$ cat config.mk
export PLATFORM = ihp-sg13g2
export DESIGN_NAME = calendar_seq
export DESIGN_NICKNAME = d
export VERILOG_FILES = /design/src/rtl/calendar_seq.sv
export SDC_FILE = /design/constraint.sdc
export NUM_CORES = 1
export LEC_CHECK = 0
export BUFFER_PORTS_ARGS = -buffer_cell sg13g2_buf_2
export CAP_MARGIN = 10
export CORE_UTILIZATION = 33
export CTS_CLUSTER_SIZE = 8
export DETAILED_ROUTE_END_ITERATION = 10
export GPL_ROUTABILITY_DRIVEN = 0
export PLACE_DENSITY = 0.54
export SLEW_MARGIN = 20
export SYNTH_ARGS = -nofsm -noshare
export SYNTH_HDL_FRONTEND = slang
export SYNTH_SLANG_ARGS = --single-unit
$ cat constraint.sdc
create_clock -name clk -period 1.9 [get_ports clk]
set_input_delay 0 -clock clk [delete_from_list [all_inputs] [get_ports clk]]
set_output_delay 0 -clock clk [all_outputs]
set_load 0.05 [all_outputs]
$ cat src/rtl/calendar_seq.sv
// Calendar sequencer: turns the midnight tick and user set-mode buttons into ordered,
// single-cycle advance/clear/load pulses for the day, month and year counters.
module calendar_seq #(
    parameter int SETTLE_CYCLES = 2,
    parameter int GAP_CYCLES    = 1
) (
    input  logic       clk,
    input  logic       reset,
    input  logic       day_tick,
    input  logic       set_en,
    input  logic       sel_btn,
    input  logic       inc_btn,
    input  logic [4:0] day,
    input  logic [3:0] month,
    input  logic       leap_year,
    output logic       day_inc,
    output logic       day_clr,
    output logic       day_load,
    output logic [4:0] day_load_val,
    output logic       month_inc,
    output logic       month_clr,
    output logic       end_of_year,
    output logic       year_offset,
    output logic [1:0] field,
    output logic       busy
);

    localparam int CNT_MAX = (SETTLE_CYCLES > GAP_CYCLES) ? SETTLE_CYCLES : GAP_CYCLES;
    localparam int CNT_W   = $clog2(CNT_MAX + 1);
    localparam logic [CNT_W-1:0] SETTLE_LAST = CNT_W'(SETTLE_CYCLES - 1);
    localparam logic [CNT_W-1:0] GAP_LAST    = CNT_W'(GAP_CYCLES);

    typedef enum logic [2:0] {
        IDLE,
        ROLL_MONTH,
        SETTLE,
        CLAMP,
        GAP
    } state_t;

    function automatic logic [4:0] days_in_month(input logic [3:0] m, input logic leap);
        logic [4:0] d;
        case (m)
            4'd4, 4'd6, 4'd9, 4'd11: d = 5'd30;
            4'd2:                    d = leap ? 5'd29 : 5'd28;
            default:                 d = 5'd31;
        endcase
        return d;
    endfunction

    function automatic logic [1:0] next_field(input logic [1:0] f);
        return (f >= 2'd2) ? 2'd0 : f + 2'd1;
    endfunction

    state_t           state, state_n;
    logic [CNT_W-1:0] cnt, cnt_n;
    logic             pending, pending_n;
    logic             sel_q, inc_q;
    logic             sel_rise, inc_rise;
    logic [4:0]       dim;

    logic             day_inc_n, day_clr_n, day_load_n;
    logic [4:0]       day_load_val_n;
    logic             month_inc_n, month_clr_n, end_of_year_n, year_offset_n;
    logic [1:0]       field_n;

    assign sel_rise = sel_btn & ~sel_q;
    assign inc_rise = inc_btn & ~inc_q;
    assign dim      = days_in_month(month, leap_year);

    always_comb begin
        state_n        = state;
        cnt_n          = cnt;
        pending_n      = pending;
        field_n        = field;
        day_inc_n      = 1'b0;
        day_clr_n      = 1'b0;
        day_load_n     = 1'b0;
        day_load_val_n = 5'd0;
        month_inc_n    = 1'b0;
        month_clr_n    = 1'b0;
        end_of_year_n  = 1'b0;
        year_offset_n  = 1'b0;

        case (state)
            IDLE: begin
                cnt_n = '0;
                if (!set_en) begin
                    if (day_tick || pending) begin
                        pending_n = 1'b0;
                        if (day < dim) begin
                            day_inc_n = 1'b1;
                            state_n   = GAP;
                        end else begin
                            day_clr_n = 1'b1;
                            state_n   = ROLL_MONTH;
                        end
                    end
                end else begin
                    // Ticks arriving during user edits are discarded, including a queued one.
                    pending_n = 1'b0;
                    if (sel_rise) begin
                        field_n = next_field(field);
                    end
                    if (inc_rise) begin
                        case (field)
                            2'd0: begin
                                if (day < dim) day_inc_n = 1'b1;
                                else           day_clr_n = 1'b1;
                                state_n = GAP;
                            end
                            2'd1: begin
                                if (month < 4'd12) month_inc_n = 1'b1;
                                else               month_clr_n = 1'b1;
                                state_n = SETTLE;
                            end
                            default: begin
                                year_offset_n = 1'b1;
                                state_n       = SETTLE;
                            end
                        endcase
                    end
                end
            end

            ROLL_MONTH: begin
                if (month < 4'd12) begin
                    month_inc_n = 1'b1;
                end else begin
                    month_clr_n   = 1'b1;
                    end_of_year_n = 1'b1;
                end
                cnt_n   = '0;
                state_n = GAP;
            end

            SETTLE: begin
                // Give the month/year counters and the leap flag time to reflect the edit.
                if (cnt == SETTLE_LAST) begin
                    cnt_n   = '0;
                    state_n = CLAMP;
                end else begin
                    cnt_n = cnt + CNT_W'(1);
                end
            end

            CLAMP: begin
                if (day > dim) begin
                    day_load_n     = 1'b1;
                    day_load_val_n = dim;
                end
                cnt_n   = '0;
                state_n = GAP;
            end

            GAP: begin
                // The entry cycle carries the last pulse; GAP_CYCLES quiet cycles follow it.
                if (cnt == GAP_LAST) begin
                    cnt_n   = '0;
                    state_n = IDLE;
                end else begin
                    cnt_n = cnt + CNT_W'(1);
                end
            end

            default: begin
                cnt_n   = '0;
                state_n = IDLE;
            end
        endcase

        if ((state != IDLE) && !set_en && day_tick) begin
            pending_n = 1'b1;
        end
    end

    always_ff @(posedge clk or posedge reset) begin
        if (reset) begin
            state        <= IDLE;
            cnt          <= '0;
            pending      <= 1'b0;
            sel_q        <= 1'b0;
            inc_q        <= 1'b0;
            field        <= 2'd0;
            busy         <= 1'b0;
            day_inc      <= 1'b0;
            day_clr      <= 1'b0;
            day_load     <= 1'b0;
            day_load_val <= 5'd0;
            month_inc    <= 1'b0;
            month_clr    <= 1'b0;
            end_of_year  <= 1'b0;
            year_offset  <= 1'b0;
        end else begin
            state        <= state_n;
            cnt          <= cnt_n;
            pending      <= pending_n;
            sel_q        <= sel_btn;
            inc_q        <= inc_btn;
            field        <= field_n;
            busy         <= (state_n != IDLE);
            day_inc      <= day_inc_n;
            day_clr      <= day_clr_n;
            day_load     <= day_load_n;
            day_load_val <= day_load_val_n;
            month_inc    <= month_inc_n;
            month_clr    <= month_clr_n;
            end_of_year  <= end_of_year_n;
            year_offset  <= year_offset_n;
        end
    end

endmodule

Word level (Yosys, flattened, before mapping)
Index checks and enable logic that the tools add are counted.
W data, S select, Z words.

storage, ports and cells
  logic and storage cells = 100
  input bits = 16
  output and inout bits = 15
  memories kept = 0
  RAM bits = 0
  memory bits (read-only) = 0
  register bits = 23
  bits in latches = 0

operators by class
  bitwise logic cells = 4
  $add $sub $neg = 2
  multipliers = 0
  mux-type cells = 48
  magnitude comparators = 4
  shift operators = 0
  reductions and logical operators = 16
  divide/modulo/power cells = 0
  eq/ne operators = 11

operators by type and width
  cell                   number
  $mux W1                32
  $mux W3                7
  $pmux W3 S4            1
  $mux W5                2
  $reduce_bool A3 Y1     3
  $eq A4 B3 Y1 const B   2
  $eq A4 B4 Y1 const B   2
  $eq A3 B2 Y1 const B   2
  $mux W2                3
  $reduce_or A2 Y1       3
  $gt A5 B5 Y1           1
  $lt A5 B5 Y1           1
  $add A2 B1 Y2 const B  2
  $eq A2 B1 Y1 const B   2
  $eq A4 B2 Y1 const B   1
  $lt A4 B4 Y1 const B   1
  $pmux W1 S2            2
  $pmux W2 S2            1
  $reduce_or A4 Y1       1
  $eq A3 B1 Y1 const B   1
  $eq A3 B3 Y1 const B   1
  $logic_not A3 Y1       1
  $reduce_and A3 Y1      1
  $and A1 B1 Y1          2
  8 further kinds        10

Depth between registers and ports, before layout
Gate-level depths: netlist of run 1.

  depth after elaboration = 9
  gate-level depth with buffers = 5
  gate-level depth less buffers = 5

Worst setup path before layout of run 1
No wires, ideal clock.

  path kind = flip-flop to flip-flop
  start = reg field[1]
  end = reg busy
  cell stages (with the launch flop) = 6
  required time = 1.766 ns
  setup slack = 0.927 ns
  data arrival time = 0.839 ns
  cell sequence = dfrbpq_1 -> nor2_1 -> nor2b_1 -> o21ai_1 -> a21o_1 -> nand4_1

on the way
  cells in the longest elaborated chain, start to end = 6

RTL lines
  element                 line  text
  from (decl)             24    output logic [1:0] field,
  from (signal assigned)  200   field <= field_n;
  $logic_not A2 Y1        106   case (field)
  $mux W3                 106
  $mux W3                 105   if (inc_rise) begin
  $mux W3                 88    if (!set_en) begin
  $pmux W3 S4             85    case (state)
  $reduce_bool A3 Y1      201   busy <= (state_n != IDLE);
  to (signal assigned)    201
  to (decl)               25    output logic busy

No other way between the ends.
A chain may end at the register's enable or synchronous reset.

Worst setup path after layout of run 1
  start = reg state[1]
  end = reg field[0]

on the way
  cells in the longest elaborated chain, start to end = 2

RTL lines
  element                             line  text
  from (decl)                         55    state_t state, state_n;
  from (signal assigned)              195   state <= state_n;
  $logic_not A3 Y1                    85
  $reduce_and A3 Y1 (no source line)  --

No other way between the ends.

==> reports/results.txt, run 1 <==
Worst-path cell with the longest stage delay - dfrbpq_1
Fmax - 1070 MHz
Worst path top cell family by delay - simple AND/OR/NAND/NOR gates
# DRC - 0
CTS tree - done
DR vias - 690
Synth top area cells - dfrbpq_1 (59%), nor2_1 (6.6%), nor2b_1 (4.4%)
Placement Setup Slack - 0.973 ns
Die area - 11,200 um^2
Syn_nets - 111
Initial DRC count - 41
# rows - 18
Relative slew slack - 91.3%
DRT Pass-1 Iters - 4
Global route overflow - 0
Vias per inst - 5.27
Post-route antenna net violation count - 0
Clk slew on worst S/H paths - 0.04 ns
Main combinational cell family by area after synthesis - simple AND/OR/NAND/NOR gates
Clock Root Buffer - buf_4
Max_cap viols - 0
Synth cell types - 23
Hold Slack - 0.00716 ns
Fin nets - 149
Setup Fix Bufs, Post-CTS - 0
Drt total wl - 2910 um
Register area share after synthesis - 59.0%
Final worst path period need - 0.933 ns
CP Buf/Inv Count - 0
Max Root-Sink Buffers - 2
Max Slew Vio Count - 0
Crit-path cells - nor3_2 -> and4_1 -> mux2_1
First-pass GRT wire length - 4740 um
Final hold vios - 0
Most common cell in the netlist - dfrbpq_1
Post-synth top cells - dfrbpq_1 (20), nor2_1 (15), inv_1 (8), nor2b_1 (8), nand2_1 (7)
Clock skew - 0.00299 ns
Total leakage power - 183 nW
Worst-Skew Late Latency - 0.18 ns
Share of cells above drive strength 1 - 29.0%
Endpoint class of the critical path - register
Initial Utilization - 34.6%
Largest net degree at the start of global routing - 9
Compound-gate portion of the synthesized area - 6.89%
Setup TNS Final - 0 ns
Prevailing post-synth register cell - dfrbpq_1
Drt wl/cell - 22.2 um
Clock sinks - 20
Syn Area/Cell - 17.5 um^2
Diodes inserted - 0
Peak VDD IR - 2.33 mV
Min-Delay Path Class - input pin to register
CTS H-tree depth - 2
Pwr/cell area - 570 nW/um^2
Ratio of final minimum period to clock period - 49.1%
Register bit total from synthesis - 20
Worst EP required - 1.97 ns
Worst-path maximum fanout - 7
Number of global-route vias before repair - 750
# fillers - 297
Syn Inst Count - 95
Max stage delay on crit path - 0.24 ns
GRT Total Usage - 4.10%
Critical setup path kind - register to register
Total CTS buffers - 5
Die Y - 106 um
Die width - 106 um
Initial antenna violation count - 0
Core area - 4800 um^2
Final setup fails - 0
Xor and xnor fraction of the mapped netlist area - 0.874%
RSZ-0062 raised after global routing - no
Dpl cell area - 1930 um^2
Worst slew pin tran - 0.217 ns
Max-fanout violation count - 0
Setup crit start kind - register
Core Util, Final - 42.3%
Post-synth top area share - 59.0%
Dpl hpwl - 2430 um
Synth warn - 1
Yosys top cell by area - dfrbpq_1
# resized after CTS - 0
Status - finished, final reports clean
Multiplexer share of the synthesized area - 2.19%
Area delta synth->final - 22.3%
Design Area, Final - 2030 um^2
Worst Slack Setup Final - 0.967 ns
I/O Pins - 31
PortBufs - 30
Worst EP arrival - 1.00 ns
Simple-gate share of the synthesized area - 27.1%
Synth Cell Area - 1660 um^2
Taps Inserted - 0
==> metrics by stage <==
stage                     cells  power (mW)
final                       131        1.16
after global routing        131        1.22
after CTS                   131        1.17
after detailed placement    124       0.988
after global placement      124       0.985
after floorplan              95       0.910
==> cell type report <==
cell class              count  area [um^2]  share of cell area (%)
clock buffers               5         72.6                    3.57
flip-flops and latches     20          980                    48.3
repair buffers             34          319                    15.7
multi-input cells          64          615                    30.3
inverters                   8         43.5                    2.14
==> kinds of logic after synthesis <==
kind of cell / Yosys count
muxes: 2
and+or+nand+nor: 50
xor gates and xnor gates: 1
buffers and inverters: 11
AOI/OAI and AO/OA: 11
DFF: 20
==> sequential cells by signal, indices dropped and copies added, names as in the netlist <==
register and count:
day_load_val 3, day_inc 1, month_clr 1, state 3, sel_q 1, day_clr 1
inc_q 1, pending 1, cnt 2, busy 1, year_offset 1, end_of_year 1
field 2, month_inc 1
==> timing repair <==
item / 4_1_cts / 5_1_grt
endpoints found under the setup margin: 0 / 0
hold buffers: 2 / 0
endpoints found under the hold margin: 2 / 0
==> final timing paths <==
check / depth (start not counted) / slack (ns) / start / to
setup / recovery: 3 / 0.97 / state[1]$_DFF_PP0_ / field[0]$_DFFE_PP0P_
hold / removal: 3 / 0.007 / day_tick / pending$_DFFE_PP0P_
setup reg to reg: 3 / 0.97 / state[1]$_DFF_PP0_ / field[0]$_DFFE_PP0P_
hold reg to reg: 1 / 0.27 / cnt[0]$_DFF_PP0_ / cnt[0]$_DFF_PP0_
max in group asynchronous: 3 / 1.49 / reset / cnt[1]$_DFF_PP0_
min in group asynchronous: 2 / 0.12 / reset / day_load_val[0]$_DFF_PP0_
==> where the power goes <==
part           internal (mW)  total [mW]  switching, mW
Clock                 0.0964       0.179         0.0821
Combinational          0.105       0.263          0.158
Sequential             0.679       0.716         0.0370
==> layout by cell type, fill, tap and decap left out <==
cell	n
a21o_1	4
dlygate4sd3_1	2
o21ai_1	5
and2_1	3
or2_2	1
nand4_1	1
nand3_1	6
buf_4	5
and4_1	1
mux2_1	2
nor4_1	1
buf_1	2
a21oi_1	2
nand2b_1	1
and4_2	1
buf_2	30
nor3_1	1
and3_1	1
nand3b_1	2
nor2b_1	8
inv_1	8
nor2_1	15
nor3_2	1
nand2_1	7
dfrbpq_1	20
xnor2_1	1
==> layer usage <==
metal	up-vias	GRT usage (%)	wire, um
Metal3	4	6.39	1310
Metal2	280	10.5	1560
Metal4	0	0	30
Metal5	-	0	0
Metal1	406	-	-
==> worst min-delay path: stages <==
cell	delay (ns)
buf_2	0.06
a21oi_1	0.07
nor2_1	0.03
(Power assumes the default switching activity.)
==> run 2, diff against run 1 <==
--- a/config.mk
+++ b/config.mk
@@ -5,13 +5,14 @@
 export SDC_FILE = /design/constraint.sdc
 export NUM_CORES = 1
 export LEC_CHECK = 0
+export ABC_AREA = 1
 export BUFFER_PORTS_ARGS = -buffer_cell sg13g2_buf_2
 export CAP_MARGIN = 10
 export CORE_UTILIZATION = 33
 export CTS_CLUSTER_SIZE = 8
 export DETAILED_ROUTE_END_ITERATION = 10
 export GPL_ROUTABILITY_DRIVEN = 0
-export PLACE_DENSITY = 0.54
+export PLACE_DENSITY = 0.53
 export SLEW_MARGIN = 20
 export SYNTH_ARGS = -nofsm -noshare
 export SYNTH_HDL_FRONTEND = slang
==> constraint.sdc (replaced) <==
create_clock -name clk -period 0.96 [get_ports clk]
set_input_delay 0 -clock clk [delete_from_list [all_inputs] [get_ports clk]]
set_output_delay 0 -clock clk [all_outputs]
set_load 0.05 [all_outputs]
==> reports/results.txt, run 2 <==
Worst-Skew Late Latency - 0.19 ns (about the same)
P_sw - 0.610 mW (+120%)
I/O Pins - 31 (unchanged)
Final worst path period need - 0.905 ns (-0.0273 ns)
Worst slew pin tran - 0.204 ns (-0.0135 ns)
Dpl hpwl - 2510 um (+3.0%)
Status - finished, final reports clean
Final Instance Count excl. Fillers - 162 (+24%)
Clk slew on worst S/H paths - 0.04 ns (about the same)
Syn Inst Count - 113 (+19%)
Crit-path cells - nor2_1 -> nand2_2 -> nor4_2 -> nand3_1 -> o21ai_1
Core area - 4930 um^2 (+2.7%)
Register area share after synthesis - 55.6% (-3.4 points)
Initial antenna violation count - 0 (unchanged)
Max Root-Sink Buffers - 2 (unchanged)
Vias per inst - 5.15 (-2.1%)
Total leakage power - 181 nW (-1.0%)
Largest net degree at the start of global routing - 9 (unchanged)
Synth warn - 1 (unchanged)
DR vias - 835 (+21%)
Total CTS buffers - 5 (unchanged)
# DRC - 0 (unchanged)
Clock Root Buffer - buf_4
Clock share of power - 15.2% (-0.2 points)
Post-route antenna net violation count - 0 (unchanged)
Peak VDD IR - 4.48 mV (+93%)
Most frequent cells in the layout - buf_2 (32), dfrbpq_1 (20), inv_1 (15)
Most frequent standard cell in the layout excluding fill and tap cells - buf_2
Syn_nets - 129 (+16%)
Drt total wl - 3110 um (+7.2%)
Clock skew - 0.00432 ns (+0.00134 ns)
Most common cell in the netlist - dfrbpq_1
Max stage delay on crit path - 0.21 ns (-0.03 ns)
Max-fanout violation count - 0 (unchanged)
Fmax - 1100 MHz (+3.0%)
Initial DRC count - 19 (-54%)
Die Y - 108 um (+2.0%)
Prevailing post-synth register cell - dfrbpq_1
Reg power frac - 58.3% (-3.5 points)
Internal power - 1.76 mW (+100%)
Ratio of final minimum period to clock period - 94.3% (+45 points)
Die width - 108 um (+2.0%)
# rows - 18 (unchanged)
Post-synth top area share - 55.6% (-3.4 points)
Setup crit start kind - register
# placed instances - 148 (+19%)
Global route overflow - 0 (unchanged)
Dpl cell area - 2070 um^2 (+7.7%)
Final hold vios - 0 (unchanged)
First-pass GRT wire length - 5020 um (+5.8%)
Worst-path maximum fanout - 5 (-2)
CP Buf/Inv Count - 0 (unchanged)
Die area - 11,700 um^2 (+4.1%)
Register bit total from synthesis - 20 (unchanged)
Max_cap viols - 0 (unchanged)
DRT Pass-1 Iters - 4 (unchanged)
Initial Utilization - 35.7% (+1.1 points)
Design Area, Final - 2270 um^2 (+12%)
Taps Inserted - 0 (unchanged)
Largest registers - day_load_val: 3 flops, state: 3 flops
Diodes inserted - 0 (unchanged)
GRT Total Usage - 3.97% (-0.14 points)
Min-Delay Path Class - input pin to register
Clock sinks - 20 (unchanged)
CTS H-tree depth - 2 (unchanged)
Pwr/cell area - 1040 nW/um^2 (+83%)
Endpoint class of the critical path - register
Max Slew Vio Count - 0 (unchanged)
Synth top area cells - dfrbpq_1 (56%), nand2_1 (5.4%), inv_1 (4.9%)
Worst path top cell family by delay - simple AND/OR/NAND/NOR gates
Post-synth top cells - dfrbpq_1 (20), inv_1 (16), nand2_1 (13)
Fin nets - 180 (+21%)
Critical setup path kind - register to register
Syn Area/Cell - 15.6 um^2 (-11%)
Worst-path cell with the longest stage delay - nor4_2
Synth Cell Area - 1760 um^2 (+6.1%)
PortBufs - 30 (unchanged)
Final setup fails - 0 (unchanged)
CTS tree - done
Comb pwr share - 26.5% (+3.8 points)
Worst EP required - 1.02 ns (-0.95 ns)
Drt wl/cell - 19.2 um (-13%)
Switching part of the total - 25.7% (+1.8 points)
Number of global-route vias before repair - 864 (+15%)
Yosys top cell by area - dfrbpq_1
Hold Slack - 0.0246 ns (+0.0174 ns)
Worst EP arrival - 0.97 ns (-0.03 ns)
Synth cell types - 22 (-4.3%)
Core Util, Final - 46.1% (+3.8 points)
Area delta synth->final - 28.9%
Relative slew slack - 91.9% (+0.54 points)
Share of cells above drive strength 1 - 34.6% (+5.6 points)
R2R Setup Slk - 0.05 ns (-0.91 ns)
==> run 2: power groups by stage <==
| stage | clock, mW | combinational (mW) | sequential (mW) |
|---|---|---|---|
| 2_1_floorplan | 0 | 0.269 | 1.52 |
| 3_3_place_gp | 0 | 0.585 | 1.39 |
| 3_5_place_dp | 0 | 0.585 | 1.40 |
| 4_1_cts | 0.378 | 0.607 | 1.38 |
| 5_1_grt | 0.409 | 0.694 | 1.39 |
| 6_report | 0.361 | 0.628 | 1.38 |
==> run 2: metal layers <==
layer / share of wire [%] / wire length [um] / up-vias / global-route usage (%)
Metal1: - / - / 464 / -
Metal2: 56 / 1740 / 367 / 10.2
Metal3: 43 / 1350 / 4 / 6.20
Metal4: 0.58 / 18 / 0 / 0
Metal5: 0 / 0 / - / 0
==> run 2: area by class of cell <==
class | count | area, um^2
fillers | 290 | 2660
flip-flops and latches | 20 | 980
multi-input cells | 70 | 648
repair buffers | 47 | 454
inverters | 20 | 118
clock buffers | 5 | 72.6
==> run 2: logic make-up (layout without fill, tap and decap cells) <==
kind of cell | Yosys count | after routing | share of synthesized area (%)
AND/OR/NAND/NOR | 60 | 60 | 31.3
flip-flops | 20 | 20 | 55.6
AO/OA/AOI/OAI | 10 | 10 | 5.25
buffers and inverters | 23 | 72 | 7.83
==> run 2: per-stage QoR <==
step	setup WS, ns	TNS [ns]	total power, mW
detailed placement	0.0419	0	1.98
global route	-0.0156	-0.0156	2.50
CTS	0.0289	0	2.37
global placement	0.0939	0	1.98
floorplan	0.0155	0	1.79
finish	0.0548	0	2.37
==> run 2: what timing repair did <==
| action | CTS | global route |
|---|---|---|
| resized for setup | 0 | 2 |
| setup buffers | 0 | 3 |
| hold buffers | 6 | 0 |
| endpoints found under the setup margin | 0 | 3 |
| endpoints found under the hold margin | 5 | 0 |
==> run 2: final timing paths <==
check / startpoint / cells past startpoint / to
max: state[2]$_DFF_PP0_ / 5 / field[1]$_DFFE_PP0P_
min: day_tick / 3 / pending$_DFFE_PP0P_
max reg2reg: state[2]$_DFF_PP0_ / 5 / field[1]$_DFFE_PP0P_
min reg2reg: cnt[0]$_DFF_PP0_ / 1 / cnt[0]$_DFF_PP0_
max in group asynchronous: reset / 3 / day_load_val[0]$_DFF_PP0_
min in group asynchronous: reset / 2 / sel_q$_DFF_PP0_
==> run 2: worst reg2reg max path, stage delays in order (launching register included) <==
cell and delay (ns):
dfrbpq_1 0.19, nor2_1 0.10, nand2_2 0.11, nor4_2 0.21, nand3_1 0.11, o21ai_1 0.05
==> run 3, diff against run 2 <==
==> constraint.sdc (replaced) <==
create_clock -name clk -period 0.96 [get_ports clk]
set_input_delay 0.144 -clock clk [delete_from_list [all_inputs] [get_ports clk]]
set_output_delay 0.144 -clock clk [all_outputs]
set_load 0.05 [all_outputs]
==> reports/results.txt, run 3 (synthesis gave the netlist of run 2 again) <==
R2R Setup Slk - 0.08 ns (+0.03 ns)
Worst r2r src - state[1]$_DFF_PP0_
CTS hold repair buffers - 0 (-6)
Worst Slack Setup Final - 0.0850 ns (+0.0302 ns)
Largest net degree at the start of global routing - 9 (unchanged)
Critical setup path kind - register to register
Ratio of final minimum period to clock period - 91.1% (-3.1 points)
# rows - 18 (unchanged)
Comb pwr share - 25.5% (-1.0 points)
Setup crit start kind - register
Die width - 108 um (unchanged)
Initial Utilization - 35.7% (unchanged)
Hold EP - sel_q$_DFF_PP0_
Max_cap viols - 0 (unchanged)
Die Y - 108 um (unchanged)
Final worst path period need - 0.875 ns (-0.0302 ns)
Diodes inserted - 0 (unchanged)
Crit-path cells - nor2_2 -> nand2_2 -> nor4_2 -> buf_1 -> o21ai_1
P_sw - 0.610 mW (about the same)
CP Buf/Inv Count - 1 (+1)
Clk slew on worst S/H paths - 0.04 ns (about the same)
Worst slew pin tran - 0.174 ns (-0.0301 ns)
Max stage delay on crit path - 0.21 ns (about the same)
Share of cells above drive strength 1 - 35.2% (+0.62 points)
Core area - 4930 um^2 (unchanged)
Number of global-route vias before repair - 863 (-0.12%)
I/O Pins - 31 (unchanged)
Worst Setup SP - state[1]$_DFF_PP0_
Min-Delay Path Class - input pin to register
Max Root-Sink Buffers - 2 (unchanged)
HP Start - sel_btn
Internal power - 1.75 mW (-0.73%)
Fin nets - 180 (unchanged)
Status - finished, final reports clean
Taps Inserted - 0 (unchanged)
Worst path top cell family by delay - simple AND/OR/NAND/NOR gates
Worst EP required - 1.03 ns (about the same)
Switching part of the total - 25.8% (+0.13 points)
Relative slew slack - 93.1% (+1.2 points)
Final hold vios - 0 (unchanged)
Worst-path cell with the longest stage delay - nor4_2
GRT Total Usage - 3.98% (+0.017 points)
# DRC - 0 (unchanged)
Clock sinks - 20 (unchanged)
Total CTS buffers - 5 (unchanged)
Worst R2R End - field[1]$_DFFE_PP0P_
Total leakage power - 177 nW (-2.1%)
Die area - 11,700 um^2 (unchanged)
PortBufs - 30 (unchanged)
Clock skew - 0.00384 ns (-0.000487 ns)
Initial DRC count - 54 (+35)
Worst EP arrival - 0.95 ns (-0.02 ns)
Worst-path maximum fanout - 5 (unchanged)
Post-route antenna net violation count - 0 (unchanged)
Reg power frac - 58.8% (+0.5 points)
Max-fanout violation count - 0 (unchanged)
Most frequent cells in the layout - buf_2 (30), dfrbpq_1 (20), inv_1 (15), buf_1 (15), nand2_1 (12)
Most frequent standard cell in the layout excluding fill and tap cells - buf_2
Drt total wl - 2980 um (-4.2%)
Fmax - 1140 MHz (+3.5%)
R2R cell count - 5 (unchanged)
Clock Root Buffer - buf_4
First-pass GRT wire length - 5180 um (+3.1%)
Pwr/cell area - 1060 nW/um^2 (+1.2%)
DR vias - 799 (-4.3%)
Placement Setup Slack - -0.0634 ns (-0.105 ns)
Worst-Skew Late Latency - 0.19 ns (about the same)
Peak VDD IR - 5.81 mV (+30%)
Max Slew Vio Count - 0 (unchanged)
Largest registers - day_load_val: 3 flops, state: 3 flops
CTS H-tree depth - 2 (unchanged)
Dpl hpwl - 2440 um (-2.7%)
DRT Pass-1 Iters - 4 (unchanged)
Area delta synth->final - 26.7%
Global route overflow - 0 (unchanged)
Total Power - 2.36 mW (-0.56%)
Vias per inst - 4.93 (-4.3%)
Clock share of power - 15.7% (+0.5 points)
Drt wl/cell - 18.4 um (-4.2%)
Endpoint class of the critical path - register
CTS tree - done
Initial antenna violation count - 0 (unchanged)
Final setup fails - 0 (unchanged)
RSZ-0062 raised after global routing - no
Hold Path Cell Cnt - 1 (-2)
run 3: cell count changes in the layout (fill, tap and decap cells not counted), sizes merged:
cell and change:
buf +6, dlygate4sd3 -6
run 3: final cells by class:
class,count,area (um^2)
Clock buffer,5,72.6
Sequential cell,20,980
Fill cell,317,2700
Multi-Input combinational cell,70,651
Timing Repair Buffer,47,410
Inverter,20,118
run 3: worst max-delay path by stage:
stage,end,cells after the start
final,field[1]$_DFFE_PP0P_,5
after global routing,field[1]$_DFFE_PP0P_,5
after floorplan,busy$_DFF_PP0_,6
after detailed placement,busy$_DFF_PP0_,12
after CTS,field[1]$_DFFE_PP0P_,5
after global placement,busy$_DFF_PP0_,13
run 3: stage by stage:
step	hold slack (ns)	area [um^2]	util (%)	cells	setup TNS [ns]
final	0.0472	2230	45.3	162	0
after global placement	0.242	2140	43.3	155	-0.120
after floorplan	0.176	1760	-	113	0
after detailed placement	0.242	2140	43.3	155	-0.210
after CTS	0.0401	2210	44.8	160	0
after global routing	0.0308	2230	45.3	162	0
run 3: what timing repair did:
action,in CTS,in global routing
endpoints found under the setup margin,0,4
setup buffers,0,2
resized for setup,0,3
run 3: routing by layer:
metal	share of wire (%)	wire length [um]	GRT usage (%)
Metal2	56	1680	9.47
Metal3	43	1280	6.80
Metal4	0.64	19	0
Metal5	0	0	0
run 3: power groups by stage:
stage | clock, mW | combinational (mW) | sequential (mW)
after floorplan | 0 | 0.269 | 1.52
after global placement | 0 | 0.580 | 1.40
after detailed placement | 0 | 0.583 | 1.40
after CTS | 0.388 | 0.587 | 1.39
after global routing | 0.425 | 0.674 | 1.40
final | 0.372 | 0.601 | 1.39
